`config.mk`:
```
export PLATFORM = asap7
export DESIGN_NAME = req_encoder_8to3_flat
export DESIGN_NICKNAME = d
export VERILOG_FILES = /design/src/rtl/req_encoder_8to3_if.sv /design/src/rtl/req_encoder_8to3.sv /design/src/flat_wrapper.sv
export SDC_FILE = /design/constraint.sdc
export NUM_CORES = 1
export LEC_CHECK = 0
export BUFFER_PORTS_ARGS = -buffer_cell BUFx2_ASAP7_75t_R
export CORE_MARGIN = 0.5
export CORE_UTILIZATION = 46
export CORNER = TC
export CTS_CLUSTER_SIZE = 24
export DETAILED_ROUTE_END_ITERATION = 10
export PLACE_DENSITY = 0.77
export SLEW_MARGIN = 20
export SYNTH_ARGS = -nofsm -noshare
export SYNTH_HDL_FRONTEND = slang
export SYNTH_SLANG_ARGS = --single-unit
```
`constraint.sdc`:
```
# times in ps, capacitances in fF
create_clock -name clk -period 290 [get_ports clk]
set_clock_uncertainty 20 [all_clocks]
set_input_delay 0 -clock clk [delete_from_list [all_inputs] [get_ports clk]]
set_output_delay 0 -clock clk [all_outputs]
set_load 3 [all_outputs]
```
`src/rtl/req_encoder_8to3_if.sv`:
```
// ---------------------------------------------------------------------------
// req_encoder_8to3_if
//   Bundles the request/clear inputs, the valid/ready code handshake and the
//   status outputs of req_encoder_8to3.
//   master : encoder side. It samples req/clr/ready and drives y/valid/pend/ovf/busy.
//   slave  : source/consumer side. It drives req/clr/ready and observes the rest.
//   Signals:
//     req   [7:0]  request lines, 1 = set pending bit
//     clr   [7:0]  per-bit clear of pending flags
//     ready        consumer accepts y this cycle when valid=1
//     y     [2:0]  encoded index of the presented request
//     valid        y holds a valid index
//     pend  [7:0]  current pending flags
//     ovf          sticky overflow: a request hit an already-pending bit
//     busy         |pend | valid
// ---------------------------------------------------------------------------
interface req_encoder_8to3_if;
   logic [7:0] req;
   logic [7:0] clr;
   logic       ready;
   logic [2:0] y;
   logic       valid;
   logic [7:0] pend;
   logic       ovf;
   logic       busy;

   modport master (
      input  req, clr, ready,
      output y, valid, pend, ovf, busy
   );

   modport slave (
      output req, clr, ready,
      input  y, valid, pend, ovf, busy
   );
endinterface

```
`src/rtl/req_encoder_8to3.sv`:
```
// ---------------------------------------------------------------------------
// req_encoder_8to3
//   Captures up to 8 request lines into sticky pending flags and presents the
//   highest-priority pending index as a 3-bit code on a valid/ready handshake.
//   Ports:
//     clk        single clock, rising edge
//     rst        synchronous active-high reset
//     bus        req_encoder_8to3_if.master (req/clr/ready in; y/valid/pend/ovf/busy out)
//   Parameter:
//     LSB_FIRST  0 = bit 7 has highest priority, 1 = bit 0 has highest priority
// ---------------------------------------------------------------------------
module req_encoder_8to3 #(
   parameter bit LSB_FIRST = 1'b0
) (
   input  logic                      clk,
   input  logic                      rst,
   req_encoder_8to3_if.master        bus
);

   localparam logic [0:0] ST_IDLE = 1'b0;
   localparam logic [0:0] ST_HOLD = 1'b1;

   logic [0:0] state_q, state_d;
   logic [2:0] y_q, y_d;
   logic [7:0] pend_q, pend_d;
   logic       ovf_q, ovf_d;

   logic       valid;
   logic [7:0] acc;     // one-hot: presented code is being accepted
   logic [7:0] hit;     // request landed on a flag that is staying pending
   logic [7:0] avail;   // pending flags still eligible for presentation
   logic [2:0] sel;

   // valid is a direct decode of the state flop, so it is registered.
   assign valid = (state_q == ST_HOLD);

   genvar gi;
   generate
      for (gi = 0; gi < 8; gi++) begin : g_bit
         assign acc[gi]    = valid & bus.ready & (y_q == 3'(gi));
         // req wins over clr and acceptance so a new event is never lost.
         assign pend_d[gi] = bus.req[gi] | (pend_q[gi] & ~bus.clr[gi] & ~acc[gi]);
         assign hit[gi]    = bus.req[gi] & pend_q[gi] & ~acc[gi] & ~bus.clr[gi];
      end
   endgenerate

   // Selection works from the registered flags only; same-cycle requests are
   // presented at the earliest one cycle later.
   assign avail = pend_q & ~acc;
   assign ovf_d = ovf_q | (|hit);

   always_comb begin
      sel = 3'd0;
      for (int i = 0; i < 8; i++) begin
         // Later iterations override earlier ones, so the last set bit visited wins.
         if (LSB_FIRST) begin
            if (avail[7 - i]) sel = 3'(7 - i);
         end else begin
            if (avail[i]) sel = 3'(i);
         end
      end
   end

   always_comb begin
      state_d = state_q;
      y_d     = y_q;
      case (state_q)
         ST_IDLE: begin
            if (|pend_q) begin
               y_d     = sel;
               state_d = ST_HOLD;
            end
         end
         ST_HOLD: begin
            // y is frozen until accepted; a clr of the presented bit does not
            // withdraw it.
            if (bus.ready) begin
               if (|avail) begin
                  y_d = sel;
               end else begin
                  state_d = ST_IDLE;
               end
            end
         end
         default: begin
            state_d = ST_IDLE;
         end
      endcase
   end

   always_ff @(posedge clk) begin
      if (rst) begin
         state_q <= ST_IDLE;
         y_q     <= 3'd0;
         pend_q  <= 8'd0;
         ovf_q   <= 1'b0;
      end else begin
         state_q <= state_d;
         y_q     <= y_d;
         pend_q  <= pend_d;
         ovf_q   <= ovf_d;
      end
   end

   assign bus.y     = y_q;
   assign bus.valid = valid;
   assign bus.pend  = pend_q;
   assign bus.ovf   = ovf_q;
   assign bus.busy  = (|pend_q) | valid;

endmodule
```
`src/flat_wrapper.sv`:
```
// flat-port wrapper written by rule: the top's interface ports become plain ports
module req_encoder_8to3_flat 
#(
   parameter bit LSB_FIRST = 1'b0
)
  (clk, rst, bus_req, bus_clr, bus_ready, bus_y, bus_valid, bus_pend, bus_ovf, bus_busy);
  req_encoder_8to3_if bus_i ();
  input  logic clk;
  input  logic rst;
  input wire logic [$bits(bus_i.req)-1:0] bus_req;
  input wire logic [$bits(bus_i.clr)-1:0] bus_clr;
  input wire logic [$bits(bus_i.ready)-1:0] bus_ready;
  output wire logic [$bits(bus_i.y)-1:0] bus_y;
  output wire logic [$bits(bus_i.valid)-1:0] bus_valid;
  output wire logic [$bits(bus_i.pend)-1:0] bus_pend;
  output wire logic [$bits(bus_i.ovf)-1:0] bus_ovf;
  output wire logic [$bits(bus_i.busy)-1:0] bus_busy;
  assign bus_i.req = bus_req;
  assign bus_i.clr = bus_clr;
  assign bus_i.ready = bus_ready;
  assign bus_y = bus_i.y;
  assign bus_valid = bus_i.valid;
  assign bus_pend = bus_i.pend;
  assign bus_ovf = bus_i.ovf;
  assign bus_busy = bus_i.busy;
  req_encoder_8to3 #(.LSB_FIRST(LSB_FIRST)) u_core (.clk(clk), .rst(rst), .bus(bus_i));
endmodule
```
# Yosys cells after proc, flatten, opt, wreduce, memory -nomap -nowiden
# Cells that the tools add are included.
classes:
  add_sub_neg: 0
  multipliers: 0
  div_mod_pow: 0
  n_lt_le_gt_ge: 0
  eq_ne: 10
  n_shift: 0
  mux: 15
  bitwise_logic: 78
  n_reduce_logical: 5
ops:
  columns: ["cell", "count"]
  rows:
  - ["bitwise AND 1 bit", 49]
  - ["two-way mux 3 bit", 9]
  - ["OR reduction 8 bit", 3]
  - ["NOT 1 bit", 17]
  - ["== test 3 bit (second input constant)", 4]
  - ["bitwise OR 1 bit", 10]
  - ["bitwise AND 8 bit", 1]
  - ["NOT 8 bit", 1]
  - ["== test 3 x 2 -> 1 bit (second input constant)", 2]
  - ["case mux 3 bit (2 select lines)", 1]
  - ["two-way mux 1 bit", 4]
  - ["inequality test 2 bit (second input constant)", 2]
  - ["== test 3 x 1 -> 1 bit (second input constant)", 1]
  - ["zero test 3 bit", 1]
  - ["AND reduction 3 bit", 1]
  - ["inequality test 2 x 1 -> 1 bit (second input constant)", 1]
  - ["case mux 1 bit (2 select lines)", 1]
word_totals:
  ff_bits: 13
  latch_bits: 0
  ram_bits: 0
  mem_bits_ro: 0
  out_inout_bits: 14
  elab_cells: 112
  memories: 0

# Longest topological paths before layout
# Gate-level depths: netlist of the first run.
logic_depth:
  ltp_word: 14
  ltp_mapped: 7
  mapped_depth_nobuf: 6

# Worst setup path before layout of the first run
# No wires, ideal clock.
synth_timing:
  kind: "reg2reg"
  start: "register u_core.y_q[1], in the netlist u_core.bus.y[1]"
  end: "register u_core.y_q[0], in the netlist u_core.bus.y[0]"
  setup_ps: 20.1
  arrival_time_ps: 288.8
  path_slack_ps: -38.9
  path_stages_with_launch: 7
  synth_period_minus_slack_ps: 328.9
  path_cell_list: "DFFHQNx1 > INVx5 > OR5x1 > AO22x2 > OR5x1 > NAND2x1 > OA211x2"
synth_between:
  elab_chain_len: 14
synth_rtl:
  columns: ["item", "line", "source"]
  rows:
  - ["from (decl)", "req_encoder_8to3.sv:24", "logic [2:0] y_q, y_d;"]
  - ["from (signal assigned)", "req_encoder_8to3.sv:99", "y_q <= y_d;"]
  - ["== test 3 x 1 -> 1 bit", "req_encoder_8to3.sv:40", "assign acc[gi] = valid & bus.ready & (y_q == 3'(gi));"]
  - ["bitwise AND 1 bit", "req_encoder_8to3.sv:40", null]
  - ["NOT 8 bit *", "req_encoder_8to3.sv:49", "assign avail = pend_q & ~acc;"]
  - ["bitwise AND 8 bit *", "req_encoder_8to3.sv:49", null]
  - ["two-way mux 1 bit", "req_encoder_8to3.sv:59", "if (avail[i]) sel = 3'(i);"]
  - ["two-way mux 3 bit (6 in a row)", "req_encoder_8to3.sv:59", null]
  - ["two-way mux 3 bit", "req_encoder_8to3.sv:78", "if (|avail) begin"]
  - ["two-way mux 3 bit", "req_encoder_8to3.sv:77", "if (bus.ready) begin"]
  - ["case mux 3 bit (2 select lines)", "req_encoder_8to3.sv:67", "case (state_q)"]
# Mark *: on every way between the ends. The rest lies on a longest branch, timed or not. The select of a mux whose other input is x is not followed.
# A chain may end at the register's enable or synchronous reset.

# Worst setup path after layout of the first run
# Ends and elaborated chain as after synthesis.

==> results of run 1 <==
## sequential cells by signal, summed over array words and instances (netlist names)
| name | cells |
|---|---|
| u_core.bus.ovf | 1 |
| u_core.bus.pend | 8 |
| u_core.bus.y | 3 |
| u_core.bus.valid | 1 |
## layer usage
| metal | up-vias | GRT usage |
|---|---|---|
| M1 | 574 | - |
| M2 | 733 | 0.229 |
| M3 | 87 | 0.266 |
| M4 | 16 | 0.0207 |
| M5 | 0 | 0.0425 |
| M6 | 0 | 0 |
| M7 | - | 0 |
## where the power goes
group          internal [mW]  switching, mW
registers             0.0575        0.00520
clock network         0.0140         0.0183
logic                 0.0365         0.0316
total                  0.108         0.0551
## Yosys cell counts, types with 2 or more instances
master / number
AO32x1: 2
AND5x1: 2
AOI211x1: 3
AND2x2: 6
OA21x2: 7
DFFHQNx1: 13
OR4x1: 4
INVx1: 19
AO21x1: 4
OR5x1: 3
AOI21x1: 4
NAND2x1: 8
OR3x1: 8
AND3x1: 2
AND4x1: 5
INVx2: 3
NOR2x1: 5
## final cells by class
class,count,area [um^2],share of cell area
repair buffers,89,6.77,0.324
multi-input cells,72,7.79,0.373
well taps,38,1.11,0.0531
inverters,23,1.11,0.0531
clock buffers,4,0.292,0.0140
flip-flops and latches,13,3.82,0.183
## worst min-delay path by stage
| stage | startpoint | to | slack [ps] |
|---|---|---|---|
| 2_1_floorplan | bus_req[3] | u_core.bus.pend[3] | -12 |
| 3_3_place_gp | bus_req[3] | u_core.bus.pend[3] | 6 |
| 3_5_place_dp | bus_req[3] | u_core.bus.pend[3] | 7 |
| 4_1_cts | bus_ready | u_core.bus.y[1] | 0.4 |
| 5_1_grt | bus_req[5] | u_core.bus.ovf | 0.5 |
| 6_report | bus_ready | u_core.bus.valid | 0.5 |
## cell families (layout without fill, tap and decap cells)
group / count (synthesis) / count (layout)
buf+inv: 26 / 116
compound gates: 28 / 28
simple gates: 44 / 44
flops: 13 / 13
## critical path, cell delays in order (launching register included)
cell and delay, ps:
DFFHQNx2 74, INVx5 12, OR5x1 51, AO22x2 31
OR5x1 57, AO21x1 28, OA211x2 35
## timing repair
action | in CTS | in global routing
gates resized for setup | 0 | 1
setup endpoints to repair | 4 | 5
setup buffers | 1 | 1
endpoints found under the hold margin | 11 | 0
pin swaps | 3 | 1
hold buffers | 38 | 0
==> results.cfg, run 1 <==
[critical_path]
crit-reg2reg-launch = u_core.bus.y[1]
worstSetupStartpoint = u_core.bus.y[1]
worst_setup_path_end_kind = flop
timing.critical_path.required_ps = 310
timing.setup.critical_path_class = reg2reg
cp_max_fo = 5
worst-r2r-setup-slack_ps = -20
timing.critical_path.from_type = flop
r2r_cells = 6
cp.arrival_ps = 330
crit_path_end = u_core.bus.y[0]
crit-reg2reg-capture = u_core.bus.y[0]

[synthesis]
synth_xor_area_frac = 0
synth-simple-area-share = 0.317
post_synth_instance_area_um2 = 13.0
synthesized_area_fraction_occupied_by_ao_oa_aoi_and_oai_cells = 0.281
syn_avg_cell_area_um2 = 0.117
synth.yosys.seq_area_share = 0.291
synthCells = 111
synthFlopType = DFFHQNx1
ys_top_cells_by_area = DFFHQNx1 (29%), INVx1 (6.4%), OA21x2 (5.5%)
async_flop_share = 0
synth_comb_area_leader = simple AND/OR/NAND/NOR gates
yosys_warnings = 1
top_area_cell_type_share_of_the_netlist_area = 0.291
mappedNetlistNets = 130
post-synth-top-area-cell = DFFHQNx1
yosys.area_share.adder = 0
synth.ff_latch_count = 13
yosys_cell_types = 30

[finish]
synthToLayoutAreaGrowth_pct = 60.4
mostFrequentLayoutCells = BUFx2 (74), INVx1 (19), BUFx3 (19)
final_layout_net_count = 221
core_occupancy_in_the_finished_layout = 0.777
layout_commonest_cell = BUFx2
stdcell_count = 239
drive_above_1_share = 0.592
filler_cell_count = 140
final_area_um2 = 20.9
antenna_cells_inserted = 0

[timing]
tightest_slew_ps = 53.9
slew_viol_final = 0
fin_setup_tns_ps = -60.1
fin_crit_ps = 310
max-slew-margin-rel = 0.832
setup_violations = 4
achievable-frequency_mhz = 3230
final-hold-violation-count = 0
fin_ws_ps = -19.7
finalHoldWorstSlack_ps = 0.475
rsz0062_at_grt = true
min_period_over_period = 1.07

[clock_tree]
tritoncts.num_buffers = 3
cts_tree = built
cts.reportedPaths.clkPinSlew_ps = 27
cts_root_buf = BUFx2
cts-htree-levels = 1
cts_max_path_buffers = 2
insertion_delay_ps = 43
cts.sink_count = 13

[die]
floorplan.die_area_um2 = 39.9
rows = 19
core_area_um2 = 26.9
die_w_um = 6.32
die_y_um = 6.32
io_pins = 33
initial_standard_cell_utilization_of_the_core = 0.485

[grt]
grt_pass1_wl_um = 592
global_route_congestion_overflow_total = 0
first_global_vias = 1406
grt.total_usage = 0.116
pin_count_of_the_biggest_net_entering_global_routing = 9

[worst_hold_path]
hold-path-cell-count = 4
hold_path.class = in2reg

[routing]
top_layer_used = M5
route.layer.m2.wl_um = 114
drt_pre_antenna_iters = 2
remaining_drc_errors = 0
detailroute.via_count = 1410
ant_nets = 0
drt_iter0_drc = 37
route.detailed.vias_per_inst = 5.90
routed-wl-m3_um = 193
drt-total-wl_um = 352
m4WireLength_um = 32
final_routed_wire_length_divided_by_cell_count_um = 1.47

[power]
worst_vdd_drop_uv = 3960
power_leakage_nw = 17.5
power_mw = 0.163
p_per_area_mw_per_mm2 = 7810

[place]
place_ws_ps = -15.6
post_dp_cell_area_um2 = 17.6
place.port_buffers = 32
dp_cells = 195
hpwl_um = 246
gpl_congestion = 0.531

[outcome]
status = finished, violations left
violated_checks = negative setup slack

[flow_run]
maxCapViolCount = 0
Note: power is estimated with default switching activity, not from simulation.
==> run 2, diff against run 1 <==
--- a/config.mk
+++ b/config.mk
@@ -11,6 +11,8 @@
 export CORNER = TC
 export CTS_CLUSTER_SIZE = 24
 export DETAILED_ROUTE_END_ITERATION = 10
+export GPL_ROUTABILITY_DRIVEN = 0
+export GPL_TIMING_DRIVEN = 0
 export PLACE_DENSITY = 0.77
 export SLEW_MARGIN = 20
 export SYNTH_ARGS = -nofsm -noshare
==> run 2 against run 1 <==
  * The flow still finishes with violations (negative setup slack)
  * Maximum frequency down 1.0%
  * Critical path depth stayed put
  * Wire length down 12%
  * Setup slack worse by 3.2 ps
  * Hold slack better by 0.27 ps
  * Global-route usage down 1.7 points
  * Sequential share of layout area increased by 0.41 points
  * Register-to-register slack lost 3 ps
  * Critical path type unchanged
==> results.cfg, run 2 (same netlist as run 1, synthesis figures left out) <==
[clock_tree]
cts_max_path_buffers = 2
cts.reportedPaths.clkPinSlew_ps = 26
tritoncts.num_buffers = 3
cts.sink_count = 13
insertion_delay_ps = 43
cts_tree = built
cts-htree-levels = 1
cts_root_buf = BUFx2

[critical_path]
cp.arrival_ps = 326
cp_max_fo = 5
timing.critical_path.required_ps = 303
timing.critical_path.from_type = flop
worst_setup_path_end_kind = flop
r2r_cells = 6
timing.setup.critical_path_class = reg2reg

[power]
pwr-share-clk = 0.202
power.share.combinational = 0.413
switching_power_as_a_share_of_total_power = 0.337
p_per_area_mw_per_mm2 = 7890
worst_vdd_drop_uv = 3880
seq_power_share = 0.384
power_leakage_nw = 16.6
power_switching_mw = 0.0540
cellInternalPower_mw = 0.106

[grt]
pin_count_of_the_biggest_net_entering_global_routing = 11
global_route_m4_usage = 0.0207
grt_pass1_wl_um = 522
grt.total_usage = 0.0986
first_global_vias = 1333
global_route.usage.m2 = 0.199
grt.busiest_layer = M3
global_route_congestion_overflow_total = 0
grt.m3_usage = 0.217

[die]
die_w_um = 6.32
rows = 19
core_area_um2 = 26.9
die_y_um = 6.32
io_pins = 33
floorplan.die_area_um2 = 39.9
initial_standard_cell_utilization_of_the_core = 0.485

[finish]
antenna_cells_inserted = 0
final_area_um2 = 20.3
synthToLayoutAreaGrowth_pct = 56.2
core_occupancy_in_the_finished_layout = 0.757
drive_above_1_share = 0.572
final_layout_net_count = 214
multi_input_combinational_cell_area_um2 = 7.79
mostFrequentLayoutCells = BUFx2 (74), INVx1 (19), DFFHQNx1 (12)
register_area_um2 = 3.81
filler_cell_count = 147
layout_commonest_cell = BUFx2
largest_register_ff_count = 8

[routing]
remaining_drc_errors = 0
final_routed_wire_length_divided_by_cell_count_um = 1.34
drt-total-wl_um = 310
ant_nets = 0
drt_iter0_drc = 21
drt_pre_antenna_iters = 4
detailroute.via_count = 1350
route.detailed.vias_per_inst = 5.82
m4WireLength_um = 27
route.layer.m2.wl_um = 107
routed-wl-m3_um = 163

[timing]
fin_crit_ps = 313
final-hold-violation-count = 0
slew_viol_final = 0
max-slew-margin-rel = 0.829
fin_ws_ps = -22.8
min_period_over_period = 1.08
rsz0062_at_grt = true
setup_violations = 4
achievable-frequency_mhz = 3200
tightest_slew_ps = 54.8
fin_setup_tns_ps = -59.3

[place]
hpwl_um = 215
place.port_buffers = 31
post_dp_cell_area_um2 = 16.4
place_ws_ps = -34.0

[outcome]
status = finished, violations left
violated_checks = negative setup slack

[worst_hold_path]
hold_path.class = in2reg
hold-path-cell-count = 5

[flow_run]
maxCapViolCount = 0
-- run 2: cell types whose count changed in the layout (fill, tap and decap cells not counted) --
cell      previous run  this run
BUFx4f               0         1
DFFHQNx2             2         1
BUFx6f               0         1
DFFHQNx1            11        12
BUFx3               19        10
-- run 2: stage by stage --
stage               hold slack (ps)  std cells  total power, mW
floorplan                     -12.1        111            0.102
finish                        0.740        232            0.160
CTS                           0.725        226            0.156
global placement               5.66        180            0.115
detailed placement             7.66        180            0.115
global route                   1.97        232            0.165
-- run 2: area by class of cell --
class,instances,share of cell area
inverters,23,0.0545
clock buffers,4,0.0143
multi-input cells,72,0.383
repair buffers,79,0.290
flip-flops and latches,13,0.187
plain buffers,3,0.0165
well taps,38,0.0545
-- run 2: what timing repair did --
item	CTS	global route
setup buffers	4	6
gates resized for setup	0	0
pin swaps	5	7
hold buffers	38	0
endpoints found under the setup margin	4	4
endpoints found under the hold margin	11	0
-- run 2: final timing paths --
check	start	end	slack [ps]
min	bus_req[1]	u_core.bus.ovf	0.7
max	u_core.bus.y[1]	u_core.bus.y[0]	-23
min reg2reg	u_core.bus.y[1]	u_core.bus.y[1]	54
max reg2reg	u_core.bus.y[1]	u_core.bus.y[0]	-23
-- run 2: layer usage --
metal / part of all wire / vias to the layer above
M5: 0.039 / 0
M3: 0.53 / 85
M4: 0.087 / 17
M1: - / 560
M7: 0 / -
M6: 0 / 0
M2: 0.35 / 688
-- run 2: power by group through the flow --
stage                     Clock (mW)  Sequential, mW  Combinational, mW
final                         0.0325          0.0617             0.0663
after detailed placement           0          0.0640             0.0511
after global placement             0          0.0640             0.0507
after CTS                     0.0322          0.0619             0.0623
after floorplan                    0          0.0634             0.0383
after global routing          0.0338          0.0620             0.0690
-- run 2: critical path: stages (launching register included) --
cell and delay, ps:
DFFHQNx2 77, INVx5 12, OR5x1 47, AO22x2 30, OR5x1 58, NAND2x1 27
OA211x2 31
